The PDK used here is ASAP7 with modified .lib files: the timing, capacitance and power values were changed, while the .lef, .gds and wire RC files are unchanged. All results below are for the modified .lib, and differ from what the original PDK gives.

### src/rtl/lii_tx_packer_pkg.sv
// lii_tx_packer_pkg: shared LII constants and ID type used by transmit-side wrappers
package lii_tx_packer_pkg;
    localparam int LII_ID_W = 8;
    localparam int LII_PW = 1024;
    typedef logic [LII_ID_W-1:0] lii_id_t;
endpackage

### src/rtl/lii_tx_packer_out_reg.sv
// lii_out_reg: one-entry valid/ready output register; data is held while stalled
module lii_out_reg
    import lii_tx_packer_pkg::*;
#(
    parameter int W = LII_PW
) (
    input  logic         aclk,
    input  logic         arst,
    input  logic         load,
    input  logic [W-1:0] load_data,
    output logic         free,
    output logic [W-1:0] tdata,
    output logic         tvalid,
    input  logic         tready
);
    assign free = !tvalid || tready;

    always_ff @(posedge aclk) begin
        if (arst) begin
            tdata  <= '0;
            tvalid <= 1'b0;
        end else if (load) begin
            tdata  <= load_data;
            tvalid <= 1'b1;
        end else if (tready) begin
            tvalid <= 1'b0;
        end
    end
endmodule

### src/rtl/lii_tx_packer.sv
// lii_tx_packer: packs PW/DW kernel beats into one LII word, flushing early on tlast or idle timeout
module lii_tx_packer
    import lii_tx_packer_pkg::*;
#(
    parameter int      DW           = 192,
    parameter int      PW           = LII_PW,
    parameter lii_id_t SRC_ID       = 8'd0,
    parameter lii_id_t DST_ID       = 8'd1,
    parameter int      IDLE_TIMEOUT = 16
) (
    input  logic                        aclk,
    input  logic                        arst,
    input  logic [DW-1:0]               s_tdata,
    input  logic                        s_tvalid,
    output logic                        s_tready,
    input  logic                        s_tlast,
    output logic [PW-1:0]               lii_out_p0_tdata,
    output logic                        lii_out_p0_tvalid,
    input  logic                        lii_out_p0_tready,
    output lii_id_t                     lii_out_p0_src,
    output lii_id_t                     lii_out_p0_dst,
    output logic [$clog2(PW/DW+1)-1:0]  occupancy
);
    localparam int N  = PW / DW;
    localparam int CW = $clog2(N + 1);
    localparam int IW = $clog2(IDLE_TIMEOUT + 2);

    logic [CW-1:0] cnt;
    logic [IW-1:0] idle;
    logic [PW-1:0] acc, merged;
    logic          free, accept, complete, timeout;

    assign s_tready       = free;
    assign accept         = s_tvalid && free;
    assign complete       = accept && (cnt == CW'(N - 1) || s_tlast);
    // A beat in the same cycle always beats the timeout; cnt == 0 never flushes
    assign timeout        = IDLE_TIMEOUT > 0 && cnt != '0 && !accept && free && idle == IW'(IDLE_TIMEOUT);
    assign lii_out_p0_src = SRC_ID;
    assign lii_out_p0_dst = DST_ID;
    assign occupancy      = cnt;

    always_comb begin
        merged = acc;
        merged[int'(cnt)*DW +: DW] = s_tdata;
    end

    always_ff @(posedge aclk) begin
        if (arst || complete || timeout) begin
            acc  <= '0;
            cnt  <= '0;
            idle <= '0;
        end else if (accept) begin
            acc  <= merged;
            cnt  <= cnt + 1'b1;
            idle <= '0;
        end else if (cnt != '0 && idle != IW'(IDLE_TIMEOUT)) begin
            idle <= idle + 1'b1;
        end
    end

    lii_out_reg #(.W(PW)) u_out (
        .aclk      (aclk),
        .arst      (arst),
        .load      (complete || timeout),
        .load_data (complete ? merged : acc),
        .free      (free),
        .tdata     (lii_out_p0_tdata),
        .tvalid    (lii_out_p0_tvalid),
        .tready    (lii_out_p0_tready)
    );
endmodule

### config.mk
export PLATFORM = asap7
export DESIGN_NAME = lii_tx_packer
export DESIGN_NICKNAME = d
export VERILOG_FILES = /design/src/rtl/lii_tx_packer_pkg.sv /design/src/rtl/lii_tx_packer_out_reg.sv /design/src/rtl/lii_tx_packer.sv
export SDC_FILE = /design/constraint.sdc
export NUM_CORES = 2
export LEC_CHECK = 0
export ABC_CLOCK_PERIOD_IN_PS = 530
export BUFFER_PORTS_ARGS = -buffer_cell BUFx4_ASAP7_75t_R
export CAP_MARGIN = 20
export CELL_PAD_IN_SITES_DETAIL_PLACEMENT = 1
export CELL_PAD_IN_SITES_GLOBAL_PLACEMENT = 2
export CORE_AREA = 1 1 67.9 68.1
export CORNER = TC
export DETAILED_ROUTE_END_ITERATION = 8
export DIE_AREA = 0 0 68.9 69.1
export PLACE_DENSITY_LB_ADDON = 0.1
export SLEW_MARGIN = 20
export SYNTH_ARGS = -nofsm -noshare
export SYNTH_HDL_FRONTEND = slang
export SYNTH_SLANG_ARGS = --single-unit
export TC_NLDM_LIB_FILES = /design/modified/asap7sc7p5t_AO_RVT_TT_nldm_211120.lib /design/modified/asap7sc7p5t_INVBUF_RVT_TT_nldm_220122.lib /design/modified/asap7sc7p5t_OA_RVT_TT_nldm_211120.lib /design/modified/asap7sc7p5t_SIMPLE_RVT_TT_nldm_211120.lib /design/modified/asap7sc7p5t_SEQ_RVT_TT_nldm_220123.lib
### constraint.sdc
# times in ps, capacitances in fF
create_clock -name aclk -period 530 [get_ports aclk]
set_input_delay 106 -clock aclk [delete_from_list [all_inputs] [get_ports aclk]]
set_output_delay 106 -clock aclk [all_outputs]
set_load 1 [all_outputs]
### asap7_excerpts/config.mk
# Excerpt of asap7/config.mk
# The design's config.mk overrides what is set with ?=.
export DONT_USE_CELLS          = *x1p*_ASAP7* *xp*_ASAP7*
export DONT_USE_CELLS          += SDF* ICG*
export IO_PLACER_H             ?= M4
export IO_PLACER_V             ?= M5
export PLACE_DENSITY ?= 0.60
export MIN_ROUTING_LAYER       ?= M2
export MIN_CLK_ROUTING_LAYER   ?= M4
export MAX_ROUTING_LAYER       ?= M7
### asap7_excerpts/tech.lef
# Excerpt of asap7/lef/asap7_tech_1x_201209.lef
LAYER M1
  TYPE ROUTING ;
  DIRECTION VERTICAL ;
  PITCH 0.036 ;
  WIDTH 0.018 ;
END M1
LAYER M2
  TYPE ROUTING ;
  DIRECTION HORIZONTAL ;
  WIDTH 0.018 ;
  PITCH 0.045 0.036 ;
END M2
LAYER M3
  TYPE ROUTING ;
  DIRECTION VERTICAL ;
  PITCH 0.036 ;
  WIDTH 0.018 ;
END M3
LAYER M4
  TYPE ROUTING ;
  DIRECTION HORIZONTAL ;
  PITCH 0.048 ;
  WIDTH 0.024 ;
END M4
LAYER M5
  TYPE ROUTING ;
  DIRECTION VERTICAL ;
  PITCH 0.048 ;
  WIDTH 0.024 ;
END M5
LAYER M6
  TYPE ROUTING ;
  DIRECTION HORIZONTAL ;
  PITCH 0.064 ;
  WIDTH 0.032 ;
END M6
LAYER M7
  TYPE ROUTING ;
  DIRECTION VERTICAL ;
  PITCH 0.064 ;
  WIDTH 0.032 ;
  TYPE ROUTING ;
  DIRECTION VERTICAL ;
END M7
# Excerpt of asap7/lef/asap7sc7p5t_28_R_1x_220121a.lef
SITE asap7sc7p5t
  CLASS CORE ;
  SIZE 0.054 BY 0.270 ;
END asap7sc7p5t
### asap7_excerpts/setRC.tcl
# Excerpt of asap7/setRC.tcl
# Resistance in kohm and capacitance in fF, per um of wire. Final timing uses extracted values instead.
set_layer_rc -layer M2 -resistance 4.62311E-02 -capacitance 1.84542E-01
set_layer_rc -layer M3 -resistance 3.63251E-02 -capacitance 1.53955E-01
set_layer_rc -layer M4 -resistance 2.03083E-02 -capacitance 1.89434E-01
set_layer_rc -layer M5 -resistance 1.93005E-02 -capacitance 1.71593E-01
set_layer_rc -layer M6 -resistance 1.18619E-02 -capacitance 1.76146E-01
set_layer_rc -layer M7 -resistance 1.25311E-02 -capacitance 1.47030E-01
set_wire_rc -signal -resistance 3.23151E-02 -capacitance 1.73323E-01
set_wire_rc -clock -resistance 5.13971E-02 -capacitance 1.44549E-01
### asap7_excerpts/modified/cells.lib
/* modified .lib (not the original values) */
/* An excerpt, not the whole library; the values are the modified ones that the flow read. It holds,
   for a selection of cell families, the type with the most total area after synthesis. It also
   covers part of the worst setup path after layout. Delay tables are given for some arcs of that
   path, cut to the rows and columns near its slews and loads. Of an arc's conditions, only those
   that set its delay on the path are kept. The other tables are samples, cut to their first index
   points. Units and nominal conditions, the same in each file, are given once. Everything else is
   left out. */
/* /design/modified/asap7sc7p5t_AO_RVT_TT_nldm_211120.lib (modified) */
library (asap7sc7p5t_AO_RVT_TT_nldm_211120) {
  delay_model : table_lookup;
  capacitive_load_unit (1,ff);
  leakage_power_unit : "1pW";
  time_unit : "1ps";
  voltage_unit : "1V";
  nom_voltage : 0.7;
  lu_table_template (delay_template_7x7_x1) {
    variable_1 : input_net_transition;
    variable_2 : total_output_net_capacitance;
  }
  power_lut_template (power_template_7x7_x1) {
    variable_1 : input_transition_time;
    variable_2 : total_output_net_capacitance;
  }
  cell (AO32x1_ASAP7_75t_R) {
    area : 0.11664;
    leakage_power () {
      value : 173.664;
    }
    pin (Y) {
      direction : output;
      function : "(A1 * A2 * A3) + (B1 * B2)";
      timing () {
        related_pin : "A3";
        timing_sense : positive_unate;
        timing_type : combinational;
        when : "(A1 * A2 * B1 * !B2)";
        cell_fall (delay_template_7x7_x1) {
          index_1 ("5, 10, 20, 40");
          index_2 ("0.72, 1.44");
          values ( \
            "44.1744, 49.2816", \
            "46.2562, 51.345", \
            "50.2019, 55.3033", \
            "57.8412, 62.946" \
          );
        }
      }
      internal_power () {
        related_pin : "B2";
        when : "(!A1 * !A2 * !A3 * B1)";
        rise_power (power_template_7x7_x1) {
          index_1 ("5, 10");
          index_2 ("0.72, 1.44, 2.88");
          values ( \
            "0.137662, 0.142655, 0.147799", \
            "0.13428, 0.139215, 0.14449" \
          );
        }
      }
    }
    pin (A1) {
      direction : input;
      capacitance : 0.527519;
    }
    pin (A2) {
      direction : input;
      capacitance : 0.437716;
    }
    pin (A3) {
      direction : input;
      capacitance : 0.488593;
    }
    pin (B1) {
      direction : input;
      capacitance : 0.465204;
    }
    pin (B2) {
      direction : input;
      capacitance : 0.42119;
    }
  }
}
/* /design/modified/asap7sc7p5t_INVBUF_RVT_TT_nldm_220122.lib (modified) */
library (asap7sc7p5t_INVBUF_RVT_TT_nldm_211120) {
  lu_table_template (delay_template_7x7_x1) {
    variable_1 : input_net_transition;
    variable_2 : total_output_net_capacitance;
  }
  power_lut_template (power_template_7x7_x1) {
    variable_1 : input_transition_time;
    variable_2 : total_output_net_capacitance;
  }
  cell (BUFx10_ASAP7_75t_R) {
    area : 0.20412;
    pin (Y) {
      direction : output;
      function : "A";
      timing () {
        related_pin : "A";
        timing_sense : positive_unate;
        timing_type : combinational;
        cell_fall (delay_template_7x7_x1) {
          index_1 ("20, 40, 80");
          index_2 ("23.04, 46.08");
          values ( \
            "36.0728, 44.8148", \
            "43.3046, 52.0084", \
            "54.8173, 63.7028" \
          );
        }
      }
    }
    pin (A) {
      direction : input;
      capacitance : 1.48454;
    }
  }
  cell (BUFx12f_ASAP7_75t_R) {
    area : 0.26244;
    pin (Y) {
      direction : output;
      function : "A";
      timing () {
        related_pin : "A";
        timing_sense : positive_unate;
        timing_type : combinational;
        cell_fall (delay_template_7x7_x1) {
          index_1 ("10, 20");
          index_2 ("11.52, 23.04, 46.08");
          values ( \
            "21.1029, 25.1787, 32.3755", \
            "24.7001, 28.7476, 35.9486" \
          );
        }
      }
    }
    pin (A) {
      direction : input;
      capacitance : 2.88174;
    }
  }
  cell (BUFx2_ASAP7_75t_R) {
    area : 0.0729;
    leakage_power () {
      value : 225.103;
    }
    pin (Y) {
      direction : output;
      function : "A";
      internal_power () {
        related_pin : "A";
        rise_power (power_template_7x7_x1) {
          index_1 ("5, 10");
          index_2 ("1.44, 2.88");
          values ( \
            "0.269379, 0.282261", \
            "0.263729, 0.275542" \
          );
        }
      }
    }
    pin (A) {
      direction : input;
      capacitance : 0.657163;
    }
  }
  cell (BUFx6f_ASAP7_75t_R) {
    area : 0.1458;
    pin (Y) {
      direction : output;
      function : "A";
      timing () {
        related_pin : "A";
        timing_sense : positive_unate;
        timing_type : combinational;
        cell_fall (delay_template_7x7_x1) {
          index_1 ("40, 80");
          index_2 ("5.76, 11.52");
          values ( \
            "30.4904, 34.506", \
            "39.2567, 43.4399" \
          );
        }
      }
    }
    pin (A) {
      direction : input;
      capacitance : 1.47953;
    }
  }
  cell (INVx1_ASAP7_75t_R) {
    area : 0.04374;
    leakage_power () {
      value : 51.1588;
    }
    pin (Y) {
      direction : output;
      function : "!A";
      timing () {
        related_pin : "A";
        timing_sense : negative_unate;
        timing_type : combinational;
        cell_rise (delay_template_7x7_x1) {
          index_1 ("5, 10, 20");
          index_2 ("0.72, 1.44");
          values ( \
            "10.3607, 14.7619", \
            "13.049, 17.4239", \
            "17.3898, 22.9029" \
          );
        }
      }
    }
    pin (A) {
      direction : input;
      capacitance : 0.632327;
    }
  }
}
/* /design/modified/asap7sc7p5t_OA_RVT_TT_nldm_211120.lib (modified) */
library (asap7sc7p5t_OA_RVT_TT_nldm_211120) {
  lu_table_template (delay_template_7x7_x1) {
    variable_1 : input_net_transition;
    variable_2 : total_output_net_capacitance;
  }
  cell (OA31x2_ASAP7_75t_R) {
    area : 0.2187;
    leakage_power () {
      value : 376.51;
    }
    pin (Y) {
      direction : output;
      function : "(A1 * B1) + (A2 * B1) + (A3 * B1)";
      timing () {
        related_pin : "A1";
        timing_sense : positive_unate;
        timing_type : combinational;
        cell_fall (delay_template_7x7_x1) {
          index_1 ("20, 40");
          index_2 ("2.88, 5.76");
          values ( \
            "39.1941, 46.5255", \
            "43.614, 51.0342" \
          );
        }
      }
    }
    pin (A1) {
      direction : input;
      capacitance : 1.14628;
    }
    pin (A2) {
      direction : input;
      capacitance : 1.15221;
    }
    pin (A3) {
      direction : input;
      capacitance : 1.38273;
    }
    pin (B1) {
      direction : input;
      capacitance : 0.65234;
    }
  }
}
/* /design/modified/asap7sc7p5t_SIMPLE_RVT_TT_nldm_211120.lib (modified) */
library (asap7sc7p5t_SIMPLE_RVT_TT_nldm_211120) {
  lu_table_template (delay_template_7x7_x1) {
    variable_1 : input_net_transition;
    variable_2 : total_output_net_capacitance;
  }
  cell (AND4x1_ASAP7_75t_R) {
    area : 0.10206;
    leakage_power () {
      value : 90.2852;
    }
    pin (Y) {
      direction : output;
      function : "(A * B * C * D)";
      timing () {
        related_pin : "A";
        timing_sense : positive_unate;
        timing_type : combinational;
        cell_rise (delay_template_7x7_x1) {
          index_1 ("5, 10");
          index_2 ("0.72, 1.44");
          values ( \
            "41.2093, 47.6639", \
            "42.9755, 49.4854" \
          );
        }
      }
    }
    pin (A) {
      direction : input;
      capacitance : 0.84436;
    }
    pin (B) {
      direction : input;
      capacitance : 0.78458;
    }
    pin (C) {
      direction : input;
      capacitance : 0.780012;
    }
    pin (D) {
      direction : input;
      capacitance : 0.806246;
    }
  }
  cell (NAND2x1_ASAP7_75t_R) {
    area : 0.08748;
    leakage_power () {
      value : 143.24;
    }
    pin (Y) {
      direction : output;
      function : "(!A) + (!B)";
      timing () {
        related_pin : "A";
        timing_sense : negative_unate;
        timing_type : combinational;
        cell_rise (delay_template_7x7_x1) {
          index_1 ("5, 10");
          index_2 ("0.72, 1.44");
          values ( \
            "18.9901, 24.4146", \
            "22.1293, 27.7318" \
          );
        }
      }
    }
    pin (A) {
      direction : input;
      capacitance : 1.45557;
    }
    pin (B) {
      direction : input;
      capacitance : 1.45579;
    }
  }
  cell (NOR2x1_ASAP7_75t_R) {
    area : 0.08748;
    leakage_power () {
      value : 132.121;
    }
    pin (Y) {
      direction : output;
      function : "(!A * !B)";
      timing () {
        related_pin : "A";
        timing_sense : negative_unate;
        timing_type : combinational;
        cell_rise (delay_template_7x7_x1) {
          index_1 ("5, 10");
          index_2 ("0.72, 1.44");
          values ( \
            "9.11622, 11.872", \
            "10.5931, 13.3707" \
          );
        }
      }
    }
    pin (A) {
      direction : input;
      capacitance : 1.17159;
    }
    pin (B) {
      direction : input;
      capacitance : 1.1901;
    }
  }
  cell (OR4x1_ASAP7_75t_R) {
    area : 0.10206;
    leakage_power () {
      value : 159;
    }
    pin (Y) {
      direction : output;
      function : "(A) + (B) + (C) + (D)";
      timing () {
        related_pin : "C";
        timing_sense : positive_unate;
        timing_type : combinational;
        cell_fall (delay_template_7x7_x1) {
          index_1 ("160, 320");
          index_2 ("0.72, 1.44, 2.88");
          values ( \
            "64.7349, 69.7222, 77.7184", \
            "81.1595, 86.6824, 95.2393" \
          );
        }
      }
    }
    pin (A) {
      direction : input;
      capacitance : 0.667716;
    }
    pin (B) {
      direction : input;
      capacitance : 0.618078;
    }
    pin (C) {
      direction : input;
      capacitance : 0.61351;
    }
    pin (D) {
      direction : input;
      capacitance : 0.6353;
    }
  }
  cell (TIEHIx1_ASAP7_75t_R) {
    area : 0.04374;
    leakage_power () {
      value : 0.876833;
    }
    pin (H) {
      direction : output;
      function : "1";
    }
  }
  cell (XNOR2x2_ASAP7_75t_R) {
    area : 0.16038;
    leakage_power () {
      value : 397.382;
    }
    pin (Y) {
      direction : output;
      function : "(A * B) + (!A * !B)";
      timing () {
        related_pin : "A";
        timing_sense : positive_unate;
        timing_type : combinational;
        when : "B";
        cell_rise (delay_template_7x7_x1) {
          index_1 ("5, 10, 20");
          index_2 ("1.44, 2.88");
          values ( \
            "26.1426, 30.5545", \
            "27.521, 31.9323", \
            "30.2048, 34.6016" \
          );
        }
      }
    }
    pin (A) {
      direction : input;
      capacitance : 1.01156;
    }
    pin (B) {
      direction : input;
      capacitance : 0.977962;
    }
  }
}
/* /design/modified/asap7sc7p5t_SEQ_RVT_TT_nldm_220123.lib (modified) */
library (asap7sc7p5t_SEQ_RVT_TT_nldm_220123) {
  lu_table_template (delay_template_7x7) {
    variable_1 : input_net_transition;
    variable_2 : total_output_net_capacitance;
  }
  power_lut_template (passive_power_template_7x1) {
    variable_1 : input_transition_time;
  }
  cell (DFFHQNx1_ASAP7_75t_R) {
    area : 0.2916;
    leakage_power () {
      value : 415.824;
    }
    pin (QN) {
      direction : output;
      function : "IQN";
    }
    pin (CLK) {
      direction : input;
      capacitance : 0.655136;
      internal_power () {
        when : "(!D * !QN)";
        fall_power (passive_power_template_7x1) {
          index_1 ("5, 10");
          values ( \
            "0.516453, 0.513365" \
          );
        }
      }
    }
    pin (D) {
      direction : input;
      capacitance : 0.771174;
    }
    ff (IQN,IQNN) {
      clocked_on : "CLK";
      next_state : "!D";
    }
  }
  cell (DFFHQNx3_ASAP7_75t_R) {
    area : 0.32076;
    pin (QN) {
      direction : output;
      function : "IQN";
      timing () {
        related_pin : "CLK";
        timing_sense : non_unate;
        timing_type : rising_edge;
        cell_fall (delay_template_7x7) {
          index_1 ("10, 20, 40, 80");
          index_2 ("1.44, 2.88, 5.76");
          values ( \
            "110.523, 118.602, 131.527", \
            "115.976, 124.061, 136.984", \
            "125.311, 133.395, 146.317", \
            "138.176, 146.222, 159.122" \
          );
        }
      }
    }
    pin (CLK) {
      direction : input;
      capacitance : 0.655862;
    }
    pin (D) {
      direction : input;
      capacitance : 0.770978;
    }
    ff (IQN,IQNN) {
      clocked_on : "CLK";
      next_state : "!D";
    }
  }
}
The following results are with the modified .lib, not the original.
== Cells and area after synthesis, for the excerpt's cell types ==
{| class="wikitable"
|+ Instances and area
! cell type !! number !! total area (µm²)
|-
| DFFHQNx1 || 2,057 || 599.821
|-
| AO32x1 || 1,213 || 141.484
|-
| BUFx2 || 1,362 || 99.290
|-
| OA31x2 || 432 || 94.478
|-
| INVx1 || 1,950 || 85.293
|-
| OR4x1 || 834 || 85.118
|-
| AND4x1 || 482 || 49.193
|-
| NOR2x1 || 359 || 31.405
|-
| NAND2x1 || 265 || 23.182
|-
| XNOR2x2 || 3 || 0.481
|-
| TIEHIx1 || 1 || 0.044
|-
| other types (22) || 3,272 || 348.899
|-
| all cells || 12,230 || 1,558.689
|}

== Slew, load and delay along the final worst setup path ==
Loads are pin plus wire capacitance. Wire resistance can move a delay away from a plain table lookup.

* Path type: reg-to-reg
* Clock arrival at the launching flip-flop: 145.2 ps

{| class="wikitable"
|+ Arc by arc
! cell type !! arc !! edges !! wire delay to the input (ps) !! input slew (ps) !! fanout !! output load (fF) !! arc delay (ps) !! arrival at the output (ps)
|-
| DFFHQNx3 || CLK to QN || rise to fall || 0.0 || 21.3 || 2 || 2.41 || 122.0 || 267.1
|-
| BUFx6f || A to Y || fall to fall || 0.2 || 49.1 || 3 || 7.34 || 33.3 || 300.6
|-
| BUFx12f || A to Y || fall to fall || 0.7 || 15.6 || 10 || 19.06 || 23.7 || 325.1
|-
| OA31x2 || A1 to Y || fall to fall || 1.4 || 20.1 || 2 || 3.01 || 39.4 || 365.9
|-
| BUFx10 || A to Y || fall to fall || 0.2 || 24.1 || 9 || 26.26 || 35.8 || 401.9
|-
| BUFx24 || A to Y || fall to fall || 4.1 || 31.9 || 23 || 26.08 || 37.1 || 443.1
|-
| BUFx24 || A to Y || fall to fall || 6.6 || 29.7 || 109 || 112.25 || 38.3 || 488.0
|-
| OR4x1 || C to Y || fall to fall || 61.9 || 194.2 || 1 || 0.68 || 68.0 || 617.9
|-
| AO32x1 || A3 to Y || fall to fall || 0.1 || 18.6 || 1 || 0.80 || 50.2 || 668.1
|}

* Arrival: 668.2 ps
* Required time: 660.0 ps
* Slack: -8.2 ps

The following results are with the modified .lib, not the original.
==> results.sh <==
export IMPL_max_freq_mhz=1860
export IMPL_dr_first_iter_drc_count=3209
export IMPL_syn_inst=12200
export IMPL_grt_setup_unrepaired="yes"
export IMPL_fin_cells=14000
export IMPL_holdWs_ps=31.7
export IMPL_r2r_cells=8
export IMPL_die_area_um2=4760
export IMPL_drv_slew=0
export IMPL_finalNetCount=13300
export IMPL_hold_path_end="acc[695]"
export IMPL_r2r_slack_ps=-8
export IMPL_fin_crit_ps=538
export IMPL_die_y_um=69.1
export IMPL_fin_crit_sh_pct=102
export IMPL_endpoint_kind="register"
export IMPL_hold_depth=3
export IMPL_placed_cells=13500
export IMPL_fin_worst_skew_ps=15.1
export IMPL_ys_ff_latch=2057
export IMPL_syn_avg_cell_area_um2=0.127
export IMPL_port_buffers=1225
export IMPL_ys_top_cells_by_area="DFFHQNx1 (38%), AO32x1 (9.1%), BUFx2 (6.4%), OA31x2 (6.1%), AO21x1 (5.6%)"
export IMPL_synth_seq_area_share_pct=38.5
export IMPL_synth_compound_area_share_pct=30.8
export IMPL_core_area_um2=4480
export IMPL_synth_top_cells_by_count="DFFHQNx1 (2057), INVx1 (1950), BUFx2 (1362)"
export IMPL_outcome="finished, violations left"
export IMPL_arrival_ps=668
export IMPL_drt_vias_per_instance=9.87
export IMPL_antenna_left=0
export IMPL_grt_start_max_net_pins=146
export IMPL_ys_types=33
export IMPL_hp_start="s_tdata[119]"
export IMPL_routed_wl_um=65000
export IMPL_yosys_area_share_simple_pct=18.6
export IMPL_synthArstFlopShare_pct=0
export IMPL_syn_to_final_growth_pct=16.0
export IMPL_power_density_nw_per_um2=7040
export IMPL_startpoint_type="register"
export IMPL_overflow=0
export IMPL_tns_ps=-216
export IMPL_ir_drop_mv=4.82
export IMPL_synthMostInstantiatedCell="DFFHQNx1"
export IMPL_grtUsageTotal_pct=15.2
export IMPL_route_detailed_drc=0
export IMPL_cts_buffers=121
export IMPL_synth_xor_area_share_pct=0.0412
export IMPL_vias=138000
export IMPL_clk_latency_ps=145
export IMPL_drive_gt1_share_pct=31.3
export IMPL_r2r_start="occupancy[2]"
export IMPL_p_leak_nw=3020
export IMPL_worstPathRequired_ps=660
export IMPL_clockBufferDepth=4
export IMPL_ys_flop_type="DFFHQNx1"
export IMPL_nFillCells=25700
export IMPL_start_util_pct=34.8
export IMPL_synth_fa_ha_area_share_pct=0
export IMPL_wl_m4_um=7090
export IMPL_r2r_end="u_out.tdata[627]"
export IMPL_diodes=0
export IMPL_setup_viol=67
export IMPL_critical_path_class="register to register"
export IMPL_ys_warn_count=1
export IMPL_hold_viol=0
export IMPL_wl_m3_um=31100
export IMPL_gp_congestion=0.578
export IMPL_cp_max_fo=109
export IMPL_clkTransAtPathRegs_ps=22
export IMPL_post_place_ws_ps=-35.6
export IMPL_firstDrtPassIters=6
export IMPL_cap_viol_max_count=0
export IMPL_hp_class="input pin to register"
export IMPL_violations="negative setup slack"
export IMPL_synth_comb_area_leader="compound AO/OA/AOI/OAI gates"
export IMPL_yosys_area_top_type_share_pct=38.5
export IMPL_root_buffer="BUFx16f"
export IMPL_grt_pass1_vias=118000
export IMPL_hpwlAfterDp_um=41700
export IMPL_routedWlPerCell_um=4.66
export IMPL_power_mw=12.7
export IMPL_wl_m2_um=24200
export IMPL_timing_slew_headroom_pct=13.3
export IMPL_tightest_slew_ps=278
export IMPL_core_rowCount=248
export IMPL_h_tree_depth=3
export IMPL_finalWorstSetupSlack_ps=-8.17
export IMPL_cts_sinks=2057
export IMPL_io_pins=1242
export IMPL_netlist_area_um2=1560
export IMPL_cts_tree="built"
export IMPL_fp_dieW_um=68.9
export IMPL_synth_largest_area_cell="DFFHQNx1"
export IMPL_grt_pass1_wl_um=86600
[report_power, final]
part	total [mW]	internal, mW	switching (mW)	leakage (nW)
registers	4.33	4.29	0.0395	820
logic	2.40	1.13	1.27	2050
clock network	6.00	3.74	2.25	156
total	12.7	9.16	3.57	3020
[cells by family (layout without fill, tap and decap cells)]
family,count (synthesis),count (layout)
flops,2057,2057
buf+inv,3361,4322
compound gates,3727,3727
other cells,2,16
simple gates,3079,3079
xor+xnor,4,4
[sequential cells by signal, summed over array words and instances (netlist names)]
name	count
occupancy	3
u_out.tvalid	1
idle	5
acc	1024
u_out.tdata	1024
[what timing repair did]
action / 4_1_cts / 5_1_grt
gates resized for setup: 198 / 348
gates cloned: 20 / 50
hold endpoints to repair: 96 / 0
hold buffers: 69 / 0
endpoints found under the setup margin: 1652 / 1419
setup buffers: 38 / 83
pin swaps: 39 / 347
[critical path, cell delays in order, from the launching register on]
cell and delay, ps:
DFFHQNx3 122, BUFx6f 33, BUFx12f 24, OA31x2 39, BUFx10 36, BUFx24 37
BUFx24 38, OR4x1 68, AO32x1 50
[cell usage in the layout, fill, tap and decap left out, types with 15 or more instances in the layout]
cell type and n:
AO22x1 245, AO21x1 989, BUFx3 408, OAI22x1 359
AND5x1 15, INVx4 16, NAND2x2 57, OR3x1 42
INVx3 27, OR4x1 834, INVx1 1945, OA31x2 432
AO22x2 60, AND3x1 171, AND4x1 480, BUFx12f 84
OA21x2 107, BUFx6f 213, TIELOx1 15, AO221x1 138
AO32x1 1213, AND2x4 64, OA211x2 45, BUFx4f 53
OR2x2 478, BUFx8 21, BUFx16f 48, NAND2x1 208
BUFx4 1228, BUFx24 145, BUFx2 84, AND2x2 355
BUFx10 31, AO31x2 82, DFFHQNx1 2054, NOR2x1 359
AO222x2 49
[worst max-delay path by stage]
stage	from	end	cells after the start
global route	occupancy[2]	u_out.tdata[996]	9
CTS	occupancy[1]	occupancy[1]	6
finish	occupancy[2]	u_out.tdata[627]	8
global placement	occupancy[1]	acc[151]	7
detailed placement	occupancy[1]	acc[151]	7
floorplan	idle[0]	acc[668]	7
[per-layer routing]
layer | vias up | global-route usage (%) | part of all wire, %
M5 | 6 | 3.79 | 4.0
M3 | 9939 | 30.9 | 48
M6 | 4 | 0 | 0
M2 | 80600 | 34.4 | 37
M7 | - | 0 | 0.0092
M1 | 45900 | - | -
M4 | 1335 | 5.14 | 11
[cell type report]
class | count | area [µm²] | area share, %
Tie cell | 16 | 0.700 | 0.0387
Timing Repair Buffer | 2154 | 259 | 14.3
Sequential cell | 2057 | 600 | 33.2
Inverter | 1950 | 85.6 | 4.73
Tap cell | 746 | 21.8 | 1.20
Multi-Input combinational cell | 6810 | 779 | 43.0
Clock buffer | 163 | 56.8 | 3.14
Clock inverter | 55 | 6.55 | 0.362
[per-stage QoR]
step	cell area, µm²	utilization [%]
after floorplan	1560	-
after global placement	1680	37.6
after detailed placement	1680	37.6
after CTS	1770	39.5
after global routing	1810	40.4
final	1810	40.4
(Power assumes the default switching activity.)
